--- config.mk ---
export PLATFORM = ihp-sg13g2
export DESIGN_NAME = saturn_bus_ctrl
export DESIGN_NICKNAME = d
export VERILOG_FILES = /design/src/rtl/saturn_bus_ctrl.sv
export SDC_FILE = /design/constraint.sdc
export NUM_CORES = 1
export LEC_CHECK = 0
export ABC_AREA = 1
export BUFFER_PORTS_ARGS = -buffer_cell sg13g2_buf_4
export CAP_MARGIN = 0
export CELL_PAD_IN_SITES_DETAIL_PLACEMENT = 1
export CELL_PAD_IN_SITES_GLOBAL_PLACEMENT = 1
export CORE_ASPECT_RATIO = 1.5
export CORE_MARGIN = 35
export CORE_UTILIZATION = 48
export DETAILED_ROUTE_END_ITERATION = 12
export GPL_TIMING_DRIVEN = 0
export PLACE_DENSITY = 0.95
export SETUP_SLACK_MARGIN = 0.4
export SYNTH_ARGS = -nofsm -noshare
export SYNTH_HDL_FRONTEND = slang
export SYNTH_SLANG_ARGS = --single-unit
--- constraint.sdc ---
create_clock -name i_clk -period 5.7 [get_ports i_clk]
set_clock_uncertainty 0.2 [all_clocks]
set_input_delay 1.14 -clock i_clk [delete_from_list [all_inputs] [get_ports i_clk]]
set_output_delay 1.14 -clock i_clk [all_outputs]
set_load 0.05 [all_outputs]
--- src/rtl/saturn_bus_ctrl.sv ---
// Saturn nibble-bus initiator: serialises one core request into command,
// address and data slots, and hands read nibbles back as they arrive.
module saturn_bus_ctrl #(
  parameter int CLK_DIV = 4
) (
  input  logic        i_clk,
  input  logic        i_reset,
  input  logic        i_req_valid,
  output logic        o_req_ready,
  input  logic [1:0]  i_req_op,
  input  logic [19:0] i_req_addr,
  input  logic [3:0]  i_req_count,
  input  logic [63:0] i_req_wdata,
  output logic        o_rd_valid,
  output logic [3:0]  o_rd_nibble,
  output logic        o_done,
  output logic        o_busy,
  output logic        o_bus_clk_en,
  output logic        o_bus_is_data,
  output logic [3:0]  o_bus_nibble_out,
  input  logic [3:0]  i_bus_nibble_in
);

  localparam logic [3:0] BUSCMD_PC_READ  = 4'h0;
  localparam logic [3:0] BUSCMD_DP_WRITE = 4'h3;
  localparam logic [3:0] BUSCMD_LOAD_PC  = 4'h4;
  localparam logic [3:0] BUSCMD_LOAD_DP  = 4'h5;

  localparam logic [1:0] OP_PC_LD_RD = 2'd0;
  localparam logic [1:0] OP_PC_RD    = 2'd2;
  localparam logic [1:0] OP_DP_WR    = 2'd3;

  localparam int DW = (CLK_DIV > 2) ? $clog2(CLK_DIV) : 1;

  typedef enum logic [2:0] {S_IDLE, S_CMD, S_ADDR, S_WCMD, S_DATA, S_DONE} state_t;

  state_t      state_q, state_d;
  logic [DW-1:0] div_q, div_d;
  logic        live_q, live_d;
  logic [4:0]  idx_q, idx_d;
  logic [4:0]  num_q, num_d;
  logic [1:0]  op_q, op_d;
  logic [19:0] addr_q, addr_d;
  logic [63:0] wdata_q, wdata_d;
  logic        bus_is_data_q, bus_is_data_d;
  logic [3:0]  bus_nib_q, bus_nib_d;
  logic        rd_valid_q, rd_valid_d;
  logic        strobe;
  logic        slot_is_data;
  logic [3:0]  slot_nib;

  assign div_d  = (div_q == DW'(CLK_DIV - 1)) ? '0 : div_q + DW'(1);
  assign strobe = (div_q == DW'(CLK_DIV - 1));

  always_ff @(posedge i_clk or negedge i_reset) begin
    if (!i_reset) begin
      state_q       <= S_IDLE;
      div_q         <= '0;
      live_q        <= 1'b0;
      idx_q         <= '0;
      num_q         <= '0;
      op_q          <= '0;
      addr_q        <= '0;
      wdata_q       <= '0;
      bus_is_data_q <= 1'b0;
      bus_nib_q     <= '0;
      rd_valid_q    <= 1'b0;
    end else begin
      state_q       <= state_d;
      div_q         <= div_d;
      live_q        <= live_d;
      idx_q         <= idx_d;
      num_q         <= num_d;
      op_q          <= op_d;
      addr_q        <= addr_d;
      wdata_q       <= wdata_d;
      bus_is_data_q <= bus_is_data_d;
      bus_nib_q     <= bus_nib_d;
      rd_valid_q    <= rd_valid_d;
    end
  end

  // live_q: the bus registers already hold the current state's slot. The
  // first strobe after accept only loads the command, aligning to the slot grid.
  always_comb begin
    state_d = state_q;
    live_d  = live_q;
    idx_d   = idx_q;
    num_d   = num_q;
    op_d    = op_q;
    addr_d  = addr_q;
    wdata_d = wdata_q;
    case (state_q)
      S_IDLE: if (i_req_valid) begin
        state_d = S_CMD;
        live_d  = 1'b0;
        idx_d   = '0;
        op_d    = i_req_op;
        addr_d  = i_req_addr;
        wdata_d = i_req_wdata;
        num_d   = {(i_req_count == 4'd0), i_req_count};
      end
      S_CMD: if (strobe) begin
        if (!live_q) live_d = 1'b1;
        else begin
          idx_d   = '0;
          state_d = (op_q == OP_PC_RD) ? S_DATA : S_ADDR;
        end
      end
      S_ADDR: if (strobe) begin
        if (idx_q == 5'd4) begin
          idx_d   = '0;
          state_d = (op_q == OP_DP_WR) ? S_WCMD : S_DATA;
        end else idx_d = idx_q + 5'd1;
      end
      S_WCMD: if (strobe) begin
        idx_d   = '0;
        state_d = S_DATA;
      end
      S_DATA: if (strobe) begin
        if (idx_q == num_q - 5'd1) begin
          state_d = S_DONE;
          live_d  = 1'b0;
        end else idx_d = idx_q + 5'd1;
      end
      S_DONE:  state_d = S_IDLE;
      default: state_d = S_IDLE;
    endcase
  end

  always_comb begin
    slot_is_data = 1'b0;
    slot_nib     = 4'h0;
    if (live_d) begin
      case (state_d)
        S_CMD: slot_nib = (op_q == OP_PC_LD_RD) ? BUSCMD_LOAD_PC :
                          (op_q == OP_PC_RD)    ? BUSCMD_PC_READ : BUSCMD_LOAD_DP;
        S_ADDR: begin
          slot_is_data = 1'b1;
          slot_nib     = addr_q[{idx_d[2:0], 2'b00} +: 4];
        end
        S_WCMD: slot_nib = BUSCMD_DP_WRITE;
        S_DATA: begin
          slot_is_data = 1'b1;
          slot_nib     = (op_q == OP_DP_WR) ? wdata_q[{idx_d[3:0], 2'b00} +: 4] : 4'h0;
        end
        default: ;
      endcase
    end
    bus_is_data_d = strobe ? slot_is_data : bus_is_data_q;
    bus_nib_d     = strobe ? slot_nib     : bus_nib_q;
    rd_valid_d    = strobe && (state_q == S_DATA) && (op_q != OP_DP_WR);
    o_req_ready   = (state_q == S_IDLE);
    o_busy        = (state_q != S_IDLE);
    o_done        = (state_q == S_DONE);
  end

  assign o_bus_clk_en     = strobe;
  assign o_bus_is_data    = bus_is_data_q;
  assign o_bus_nibble_out = bus_nib_q;
  assign o_rd_valid       = rd_valid_q;
  assign o_rd_nibble      = rd_valid_q ? i_bus_nibble_in : 4'h0;

endmodule

### Word level (Yosys, flattened, before mapping)

Cells that the tools add are included.
W data, S select, Z words.

* add/sub/neg operators: 3
* equal/unequal tests: 22
* shift-type cells: 2
* multiplexer cells: 34
* reduce and logical (&&, ||, !) cells: 10

Operators by type and width (count)
* $shiftx A64 B7 Y4: 1
* $mux W5: 8
* $mux W3: 12
* $pmux W5 S5: 1
* $shiftx A20 B6 Y4: 1
* $ne A2 B2 Y1 const B: 8
* $pmux W4 S4: 1
* $pmux W3 S5: 1
* $eq A3 B2 Y1 const B: 4
* $mux W4: 3
* $eq A3 B3 Y1 const B: 3
* $reduce_and A8 Y1: 1
* $eq A2 B2 Y1 const B: 3
* $eq A3 B1 Y1 const B: 2
* $mux W1: 6
* $add A5 B1 Y5 const B: 1
* $eq A5 B3 Y1 const B: 1
* $eq A5 B5 Y1: 1
* $reduce_bool A5 Y1: 1
* $sub A5 B1 Y5 const B: 1
* $logic_not A4 Y1: 1
* $logic_not A3 Y1: 1
* $pmux W1 S3: 1
* $reduce_bool A3 Y1: 1
* other kinds (6): 7

* flip-flop bits (word level): 108
* bits of input ports: 97
* output and inout bits: 14
* logic and storage cells: 83

### Longest topological paths before layout

Gate-level depths: netlist of run 1.

* depth after elaboration: 9
* depth in mapped cells: 24
* mapped depth without buffers: 22

### Least setup slack after synthesis of run 1

Ideal clock, no wire load.

* path type: input-to-output
* start point: input port i_bus_nibble_in[0]
* end point: output port o_rd_nibble[0]
* arrival time: 1363 ps
* required time: 4360 ps
* slack: 2997 ps
* stages: 2
* buffers on the path: 0
* cells stage by stage: nand2_1 > inv_1

* word-level cells in the longest chain between the ends: 1

RTL lines
* from (decl): RTL line 21 `input logic [3:0] i_bus_nibble_in`
* $mux W4: RTL line 162 `assign o_rd_nibble = rd_valid_q ? i_bus_nibble_in : 4'h0;`
* to (decl): RTL line 15 `output logic [3:0] o_rd_nibble,`

No other way between the ends.

### Worst setup path after layout of run 1

* start point: input port i_req_valid
* end point: register bus_nib_q[0], in the netlist o_bus_nibble_out[0]

* word-level cells in the longest chain between the ends: 6
* elaborated cells between the ends (all ways): 15
* those cells by class: eq/ne (4); shift (2); mux (9)

RTL lines
* from (decl): RTL line 8 `input logic i_req_valid,`
* $mux W5: RTL line 94 `S_IDLE: if (i_req_valid) begin`
* $pmux W5 S5: RTL line 93 `case (state_q)`
* $shiftx A64 B7 Y4: RTL line 145 `slot_nib = (op_q == OP_DP_WR) ? wdata_q[{idx_d[3:0], 2'b00} +: 4] : 4'h0;`
* $mux W4: RTL line 145
* $pmux W4 S4: RTL line 135 `case (state_d)`
* $mux W4 *: RTL line 134 `if (live_d) begin`
* to (signal assigned): RTL line 78 `bus_nib_q <= bus_nib_d;`
* to (decl): RTL line 46 `logic [3:0] bus_nib_q, bus_nib_d;`

Every way passes the cells marked *; elsewhere a longest branch is shown, timed or not. The select of a mux whose other input is x is not followed.
A chain may end at the register's enable or synchronous reset.

==> results of run 1 <==
[placed cells by master (no fill, tap or decap), drive strengths merged, types with 5 or more instances in the layout]
cell / count
a21oi: 9
buf: 208
dfrbpq: 108
inv: 67
mux2: 64
nand2: 152
nand2b: 26
nand3: 83
nand3b: 5
nor2: 27
nor2b: 11
nor3: 10
o21ai: 37
xnor2: 5
[power groups by stage]
| stage | Clock [mW] | Sequential, mW | Combinational, mW |
|---|---|---|---|
| 5_1_grt | 0.676 | 1.65 | 0.983 |
| 2_1_floorplan | 0 | 1.59 | 0.603 |
| 3_3_place_gp | 0 | 1.61 | 0.802 |
| 3_5_place_dp | 0 | 1.63 | 0.879 |
| 6_report | 0.642 | 1.62 | 0.910 |
| 4_1_cts | 0.647 | 1.62 | 0.904 |
[worst paths after layout]
kind,end,cells past startpoint
worst max-delay path,o_bus_nibble_out[0],22
worst min-delay path,div_q[1],1
worst max register to register,o_bus_nibble_out[0],23
worst min register to register,div_q[1],1
max in group asynchronous,addr_q[7],5
min in group asynchronous,state_q[2],3
[flip-flops by register name, indices dropped and copies added (netlist names), 2 cells and up]
signal	cells
o_bus_nibble_out	4
addr_q	20
wdata_q	64
state_q	3
idx_q	5
num_q	5
op_q	2
div_q	2
[per-layer routing]
layer / wire length (um) / part of all wire / global-route usage / up-vias
Metal1: - / - / - / 2557
Metal2: 17850 / 0.57 / 0.2440 / 2647
Metal3: 11270 / 0.36 / 0.1085 / 242
Metal4: 2356 / 0.075 / 0.01270 / 0
Metal5: 0 / 0 / 0 / -
[area by class of cell]
type / count / share of cell area
sequential: 108 / 0.3981
timing repair buffer: 158 / 0.1464
buffer: 33 / 0.03372
clock buffer: 17 / 0.05639
multi-input combinational: 441 / 0.3368
inverter: 63 / 0.02690
clock inverter: 4 / 0.001638
[synthesized netlist by cell type, drive strengths merged]
| library cell | instances | area [um^2] |
|---|---|---|
| a21oi | 9 | 81.65 |
| a22oi | 3 | 32.55 |
| and2 | 1 | 9.072 |
| and3 | 2 | 25.40 |
| buf | 33 | 448.2 |
| dfrbpq | 108 | 5291 |
| inv | 63 | 357.4 |
| mux2 | 64 | 1161 |
| nand2 | 152 | 1165 |
| nand2b | 26 | 241.3 |
| nand3 | 83 | 753.0 |
| nand3b | 5 | 63.50 |
| nand4 | 2 | 21.77 |
| nor2 | 27 | 221.4 |
| nor2b | 11 | 103.4 |
| nor3 | 10 | 134.3 |
| nor4 | 1 | 10.89 |
| o21ai | 37 | 335.7 |
| xnor2 | 5 | 72.58 |
| xor2 | 3 | 43.55 |
[worst max-delay path, cell delays in order]
cell and delay [ps]:
buf_4 60, inv_1 50, nand2_1 50, o21ai_1 90, nor3_2 130, nand2_2 130, nand2_2 70, buf_8 80
buf_1 210, nand2_2 230, inv_4 70, buf_8 80, buf_1 210, nand2b_1 140, nand3_1 60, nand3_1 90
nand3_1 90, nand2_1 110, nand2_1 60, nand2_1 60, nand2_1 50, nand2_1 40
[kinds of logic (layout without fill, tap and decap cells)]
| group | count (synthesis) | after routing | share of synthesized area |
|---|---|---|---|
| AND/OR/NAND/NOR | 320 | 320 | 0.2600 |
| flip-flops | 108 | 108 | 0.5004 |
| buffers and inverters | 96 | 275 | 0.07620 |
| multiplexers | 64 | 64 | 0.1098 |
| AO/OA/AOI/OAI | 49 | 49 | 0.04255 |
| XOR/XNOR | 8 | 8 | 0.01098 |
==> results.txt, run 1 <==
Status = finished, violations left
Failing checks = fanout limit
Post-CTS Setup Bufs = 0
Largest net degree at the start of global routing = 17
Mapped Nets = 742
DR vias/cell = 6.609
DIE WIDTH = 191.2 um
Final hold slack = 82.16 ps
Critical Path AT = 3320 ps
Worst setup startpoint = i_req_valid
Netlist cell types = 30
Hold Vio Cnt, Final = 0
Worst R2R Start = div_q[0]
Clk Latency, worst-skew pair = 300 ps
Post-DP HPWL = 24900 um
Core Box Area = 21490 um^2
Drt drc = 0
Cell area after layout = 13290 um^2
Number of buffers created by CTS = 17
Critical Path Start Type = input pin
Max-cap violation count = 0
Pwr Density = 239.1 nW/um^2
Register share of total power = 0.511
Max-fanout violation count = 1
Antenna-violating nets left = 0
HP Class = flip-flop to flip-flop
Max Clock Freq = 0.2997 GHz
Tcrit/Tclk final = 0.5855
Hold buffers post-CTS = 0
PostCTS Resize Cnt = 0
Inst Count DP = 802
Fin. max-slew vios = 0
Clk root buf = buf_8
Net Sw Power = 834.1 uW
Post-synthesis sequential area ratio = 0.5004
Area delta synth->final = 25.69%
First-pass GRT wire length = 45280 um
Tap cells = 0
Post-Route Utilization = 0.6184
Internal power = 2.342 mW
WL/cell = 38.20 um
Static leakage = 521.5 nW
Die Y-Extent = 251.8 um
Die Area = 48130 um^2
Nets = 919
Diode count = 0
Vias in the first global route = 5538
GRT Total Usage = 0.08715
RSZ-0062 raised after global routing = false
CTS Sinks = 108
Share of cells above drive strength 1 = 0.2221
Peak supply drop = 5.086 mV
# rows = 47
CP endpoint kind = flip-flop
Final Non-Filler Cells = 824
Worst slew margin = 0.8623
Pwr Total = 3.177 mW
Hold path start = div_q[1]
RePlAce Congestion = 0.5588
Final setup margin = 2363 ps
Setup_tns = 0 ps
Ports = 111
Via count = 5446
CTS clk-pin slew, worst paths = 30 ps
Area of placed instances = 12510 um^2
Area occupied by multi-input gates = 4476 um^2
Drt first-iter violations = 249
Total congestion overflow = 0
Final setup vio count = 0
Synth Area per Inst = 16.39 um^2
Worst-path fanout max = 8
H-tree depth = 4
Synthesis-stage register bit count = 108
Synthesized cell area = 10570 um^2
Initial Util = 0.4920
Pre-CTS setup slack = 2180 ps
Switch share = 0.2625
Clock Power Share = 0.202
Worst-Margin Slew = 345.3 ps
FF+latch area = 5291 um^2
Combinational power share = 0.287
Longest Clk Path Bufs = 2
CTS tree = built
Req. time, crit path = 5690 ps
Pre-antenna DRT Iters = 4
Initial antenna violation count = 0
Instance count of the mapped netlist = 645
Crit path kind = input pin to flip-flop
Synth Warn # = 1
Post-Route WL = 31480 um
Setup slack, reg-to-reg = 2630 ps
PortBufs = 110
Fillers = 1403
Final min period = 3337 ps
No activity file was read; power rests on OpenSTA's default activity.
==> run 2, diff against run 1 <==
- ABC_AREA: 1 -> 0
- CORE_UTILIZATION: 48 -> 46
- PLACE_DENSITY: 0.95 -> 0.93
- clock period: 5.7 -> 3.2 ns (I/O delays scaled with it)
==> results.txt, run 2 <==
Vias in the first global route = 5147 (-7.1%)
Synth area leader = dfrbpq_1
WL/cell = 44.48 um (+16%)
Area delta synth->final = 27.07%
Netlist cell types = 33 (+10%)
Pre-CTS setup slack = 198.2 ps (-1982 ps)
Status = finished, violations left
Post-synthesis sequential area ratio = 0.5133 (+0.01287)
PortBufs = 110 (unchanged)
Hold buffers post-CTS = 0 (unchanged)
DR vias/cell = 7.322 (+11%)
Largest net degree at the start of global routing = 17 (unchanged)
Top-count cell post-synth = dfrbpq_1
Post-DP HPWL = 23590 um (-5.3%)
Nets = 801 (-13%)
Worst slew margin = 0.8575 (-0.004784)
Tcrit/Tclk final = 0.8648
CTS tree = built
Synth Area per Inst = 19.71 um^2 (+20%)
Clk root buf = buf_8
RePlAce Congestion = 0.5459 (-2.3%)
Cell area after layout = 13100 um^2 (-1.4%)
Pre-antenna DRT Iters = 5 (+1)
Instance count of the mapped netlist = 523 (-19%)
Clk Latency, worst-skew pair = 300 ps (about the same)
Final setup vio count = 0 (unchanged)
Routed wl Metal3 = 11260 um (about the same)
Drt drc = 0 (unchanged)
Final min period = 2767 ps
# rows = 47 (unchanged)
GRT Total Usage = 0.08279 (-0.004360)
Max Clock Freq = 0.3614 GHz
Ports = 111 (unchanged)
Worst-Margin Slew = 357.3 ps (+11.99 ps)
Main synth FF type = dfrbpq_1
Critical Path AT = 2740 ps (-580 ps)
Final hold slack = 88.79 ps (+6.634 ps)
Synthesized cell area = 10310 um^2 (-2.5%)
Initial antenna violation count = 0 (unchanged)
Commonest non-fill, non-tap cells in the layout = buf_4, dfrbpq_1, mux2_1
Critical Path Start Type = flip-flop
Worst-path fanout max = 8 (unchanged)
Share of cells above drive strength 1 = 0.2351 (+0.01304)
Post-synth top area share = 0.5133 (+0.01287)
Crit path kind = flip-flop to flip-flop
Number of flip-flops in the largest register = 64 (unchanged)
RSZ-0062 raised after global routing = true
FF-to-FF path depth = 17 (-26%)
WL Metal2 = 17890 um (+0.22%)
Fin. max-slew vios = 0 (unchanged)
CTS clk-pin slew, worst paths = 30 ps (about the same)
Core Box Area = 21660 um^2 (+0.79%)
Final setup margin = 432.8 ps (-1930 ps)
HP Class = flip-flop to flip-flop
Top flop regs = wdata_q (64), addr_q (20)
Via count = 5169 (-5.1%)
Req. time, crit path = 3170 ps (-2520 ps)
Number of buffers created by CTS = 17 (unchanged)
Synth top area cells = dfrbpq_1, mux2_1, mux4_1
Static leakage = 557.6 nW (+6.9%)
First-pass GRT wire length = 43890 um (-3.1%)
DIE WIDTH = 192.2 um (+0.55%)
Synth Warn # = 1 (unchanged)
Area of placed instances = 12220 um^2 (-2.3%)
Failing checks = fanout limit
Commonest non-fill, non-tap cell in the layout = buf_4
CP endpoint kind = flip-flop
Max-fanout violation count = 1 (unchanged)
Biggest register = wdata_q
Longest Clk Path Bufs = 2 (unchanged)
Hold Crit Depth = 2 (+1)
Die Area = 48700 um^2 (+1.2%)
Hold Vio Cnt, Final = 0 (unchanged)
Tap cells = 0 (unchanged)
Setup_tns = 0 ps (unchanged)
Max-cap violation count = 0 (unchanged)
Antenna-violating nets left = 0 (unchanged)
H-tree depth = 4 (unchanged)
Diode count = 0 (unchanged)
Synthesis-stage register bit count = 108 (unchanged)
Post-synth top cells = dfrbpq_1, mux2_1, nor2_1, nand2_1, o21ai_1
Total congestion overflow = 0 (unchanged)
Initial Util = 0.4759 (-0.01610)
Post-Route Utilization = 0.6047 (-0.01366)
Pwr Density = 233.4 nW/um^2 (-2.4%)
Post-Route WL = 31400 um (-0.23%)
Die Y-Extent = 253.3 um (+0.62%)
Routed length on Metal4 = 2224 um (-5.6%)
Drt first-iter violations = 444 (+78%)
CTS Sinks = 108 (unchanged)
Peak supply drop = 5.384 mV (+5.9%)
Mapped Nets = 620 (-16%)
## run 2: cell types whose count changed in the layout (fill, tap and decap cells not counted), sizes merged, moves of 9 or more
cell and delta:
nand2 -124, nand3 -59, inv -45, mux2 +36, and2 +16, a21oi +15
nand2b -14, a221oi +12, o21ai -10, mux4 +9
## run 2: logic make-up after synthesis
family | share of synthesized area
DFF | 0.5133
buffers and inverters | 0.04242
xor gates and xnor gates | 0.008450
muxes | 0.2093
AOI/OAI and AO/OA | 0.08252
and+or+nand+nor | 0.1440
## run 2: metal layers
| layer | vias up | share of wire | track usage |
|---|---|---|---|
| Metal5 | - | 0.00096 | 0 |
| Metal4 | 5 | 0.071 | 0.005116 |
| Metal2 | 2526 | 0.57 | 0.2327 |
| Metal3 | 296 | 0.36 | 0.1061 |
| Metal1 | 2342 | - | - |
## run 2: power breakdown
part           internal (mW)  switching, mW  total, mW
combinational         0.0575         0.0348     0.0924
clock                  0.752          0.397       1.15
sequential              1.81              0       1.81
## run 2: path summary, 6_finish.rpt
check / from / end / slack, ps
setup / recovery: idx_q[1] / o_bus_nibble_out[2] / 430
hold / removal: o_bus_is_data / o_bus_is_data / 90
setup reg to reg: idx_q[1] / o_bus_nibble_out[2] / 430
hold reg to reg: o_bus_is_data / o_bus_is_data / 90
max in group asynchronous: i_reset / wdata_q[29] / 1630
min in group asynchronous: i_reset / state_q[2] / 530
## run 2: cell type report
type | count | area (um^2)
Buffer | 34 | 335.7
Sequential cell | 108 | 5291
Multi-Input combinational cell | 363 | 4601
Timing Repair Buffer | 162 | 1998
Inverter | 18 | 101.6
Clock buffer | 17 | 749.3
Fill cell | 1329 | 8562
Clock inverter | 4 | 21.77
## run 2: worst max-delay path, stage by stage, from the launching register on
cell and delay (ps):
dfrbpq_1 210, buf_2 110, buf_1 150, or2_1 150, or3_1 180, a221oi_1 170, a221oi_1 150, o21ai_1 100
and2_1 140, buf_4 110, buf_4 150, inv_2 90, buf_4 100, buf_2 140, nor2_1 110, a221oi_1 120
a221oi_1 170, a22oi_1 70
## run 2: what timing repair did
action,in CTS,in global routing
setup buffers,2,6
setup endpoints to repair,4,4
pin swaps,1,3
gates resized for setup,5,7
## run 2: through the flow
| stage | power (mW) | cells |
|---|---|---|
| after global placement | 1.914 | 633 |
| after CTS | 3.057 | 700 |
| after floorplan | 1.834 | 523 |
| after global routing | 3.116 | 706 |
| after detailed placement | 1.922 | 677 |
| final | 3.057 | 706 |
==> run 3, diff against run 2 <==
- ABC_AREA: 0 -> 1
- CORE_UTILIZATION: 46 -> 45
==> results.txt, run 3 (synthesis results as in run 1) <==
Status = finished, violations left
Failing checks = fanout limit
Final hold slack = 75.89 ps (-12.90 ps)
Final setup vio count = 0 (unchanged)
CTS clk-pin slew, worst paths = 30 ps (about the same)
Core Box Area = 22640 um^2 (+4.5%)
Peak supply drop = 5.432 mV (+0.88%)
Area occupied by multi-input gates = 4480 um^2 (-2.6%)
Commonest non-fill, non-tap cells in the layout = nand2_1, buf_4, dfrbpq_1
Post-Route WL = 30630 um (-2.5%)
Final min period = 2606 ps (-161.1 ps)
Critical Path AT = 2590 ps (-150 ps)
Die Area = 50300 um^2 (+3.3%)
# rows = 48 (+2.1%)
Max Clock Freq = 0.3837 GHz (+6.2%)
GRT Total Usage = 0.08133 (-0.001462)
Clk root buf = buf_8
DR vias/cell = 6.606 (-9.8%)
Worst slew margin = 0.8720 (+0.01446)
Cell area after layout = 13400 um^2 (+2.3%)
Clk Latency, worst-skew pair = 300 ps (about the same)
Vias in the first global route = 5526 (+7.4%)
H-tree depth = 4 (unchanged)
Drt drc = 0 (unchanged)
Max-fanout violation count = 1 (unchanged)
Setup slack, reg-to-reg = 590 ps (+160 ps)
Pre-antenna DRT Iters = 5 (unchanged)
CTS tree = built
FF+latch area = 5293 um^2 (about the same)
CTS Sinks = 108 (unchanged)
First-pass GRT wire length = 45000 um (+2.5%)
Commonest non-fill, non-tap cell in the layout = nand2_1
Crit path kind = flip-flop to flip-flop
Max-cap violation count = 0 (unchanged)
Via count = 5490 (+6.2%)
Fin. max-slew vios = 0 (unchanged)
Top flop regs = wdata_q (64), addr_q (20)
Req. time, crit path = 3180 ps (about the same)
Area delta synth->final = 26.74%
Hold Vio Cnt, Final = 0 (unchanged)
Critical R2R Capture = o_bus_nibble_out[1]
Pwr Total = 5.637 mW (+84%)
Hold path start = div_q[0]
CP endpoint kind = flip-flop
Hold Crit Depth = 1 (-1)
Worst Hold End = div_q[0]
HP Class = flip-flop to flip-flop
WL/cell = 36.86 um (-17%)
Initial antenna violation count = 0 (unchanged)
Share of cells above drive strength 1 = 0.2407 (+0.005546)
Worst R2R Start = div_q[1]
Tap cells = 0 (unchanged)
Worst-Margin Slew = 321.0 ps (-36.25 ps)
Post-DP HPWL = 24390 um (+3.4%)
FF-to-FF path depth = 21 (+4)
Biggest register = wdata_q
Static leakage = 587.3 nW (+5.3%)
Antenna-violating nets left = 0 (unchanged)
Area of placed instances = 12520 um^2 (+2.5%)
Critical Path Start Type = flip-flop
DIE WIDTH = 195.2 um (+1.5%)
Largest net degree at the start of global routing = 17 (unchanged)
Hold buffers post-CTS = 0 (unchanged)
Die Y-Extent = 257.7 um (+1.7%)
Setup_tns = 0 ps (unchanged)
PortBufs = 110 (unchanged)
Pwr Density = 420.7 nW/um^2 (+80%)
Fillers = 1486 (+12%)
Worst-path fanout max = 8 (unchanged)
Tcrit/Tclk final = 0.8144 (-0.05034)
Total congestion overflow = 0 (unchanged)
Number of flip-flops in the largest register = 64 (unchanged)
RePlAce Congestion = 0.5488 (+0.53%)
Longest Clk Path Bufs = 2 (unchanged)
Drt first-iter violations = 331 (-25%)
RSZ-0062 raised after global routing = false
Ports = 111 (unchanged)
Diode count = 0 (unchanged)
Initial Util = 0.4669 (-0.008968)
Nets = 926 (+16%)
Number of buffers created by CTS = 17 (unchanged)
[run 3: cell types whose count changed in the layout (fill, tap and decap cells not counted), moves of 16 or more]
cell	before	now
and2_1	17	1
inv_1	20	63
mux2_1	100	64
nand2_1	28	135
nand2_2	0	17
nand3_1	24	83
[run 3: final cells by class]
class                      count  area share
inverter                      63     0.02668
multi-input combinational    441      0.3343
timing repair buffer         165      0.1530
buffer                        33     0.03345
clock inverter                 4    0.001625
clock buffer                  17     0.05592
sequential                   108      0.3950
[run 3: worst max path at each step]
stage / startpoint / to / slack (ps) / cells past startpoint
finish: div_q[1] / o_bus_nibble_out[1] / 590 / 21
detailed placement: i_req_valid / o_bus_nibble_out[0] / 240 / 22
floorplan: state_q[1] / o_bus_nibble_out[2] / 950 / 21
global route: div_q[1] / o_bus_nibble_out[1] / 390 / 21
global placement: i_req_valid / o_bus_nibble_out[3] / 770 / 19
CTS: div_q[0] / o_bus_nibble_out[3] / 440 / 24
[run 3: what timing repair did]
| item | CTS | global route |
|---|---|---|
| setup buffers | 3 | 3 |
| endpoints found under the setup margin | 4 | 4 |
| resized for setup | 2 | 16 |
| pin swaps | 1 | 3 |
[run 3: where the power goes]
part           switching [mW]  total [mW]  internal [mW]
logic                   0.848        1.62          0.771
registers               0.220        2.88           2.66
clock network           0.387        1.14          0.752
[run 3: metrics by stage]
stage / util / setup slack, ps / instances
floorplan: - / 952.4 / 645
global placement: 0.5374 / 771.5 / 755
detailed placement: 0.5531 / 235.8 / 804
CTS: 0.5889 / 437.4 / 828
global route: 0.5917 / 390.4 / 831
finish: 0.5917 / 593.9 / 831
[run 3: routing by layer]
layer | wire, um | vias to the layer above | global-route usage
Metal3 | 11640 | 273 | 0.1102
Metal5 | 17 | - | 0
Metal1 | - | 2572 | -
Metal2 | 16630 | 2641 | 0.2224
Metal4 | 2339 | 4 | 0.006602
[run 3: critical path, stage by stage (launching register included)]
cell      delay [ps]
dfrbpq_1         200
nand2_2           60
buf_4             80
buf_2            120
o21ai_1          170
o21ai_1          120
nor3_2           100
nand2_2          120
nor2_2            90
inv_2             80
nand2_2           50
buf_8             90
buf_4            100
buf_1            230
nand3_1          200
nand3_1           80
nand3_1          110
nand2_1           80
nand2_1           60
nand2_1           50
nand2_1           50
nand2_1           40
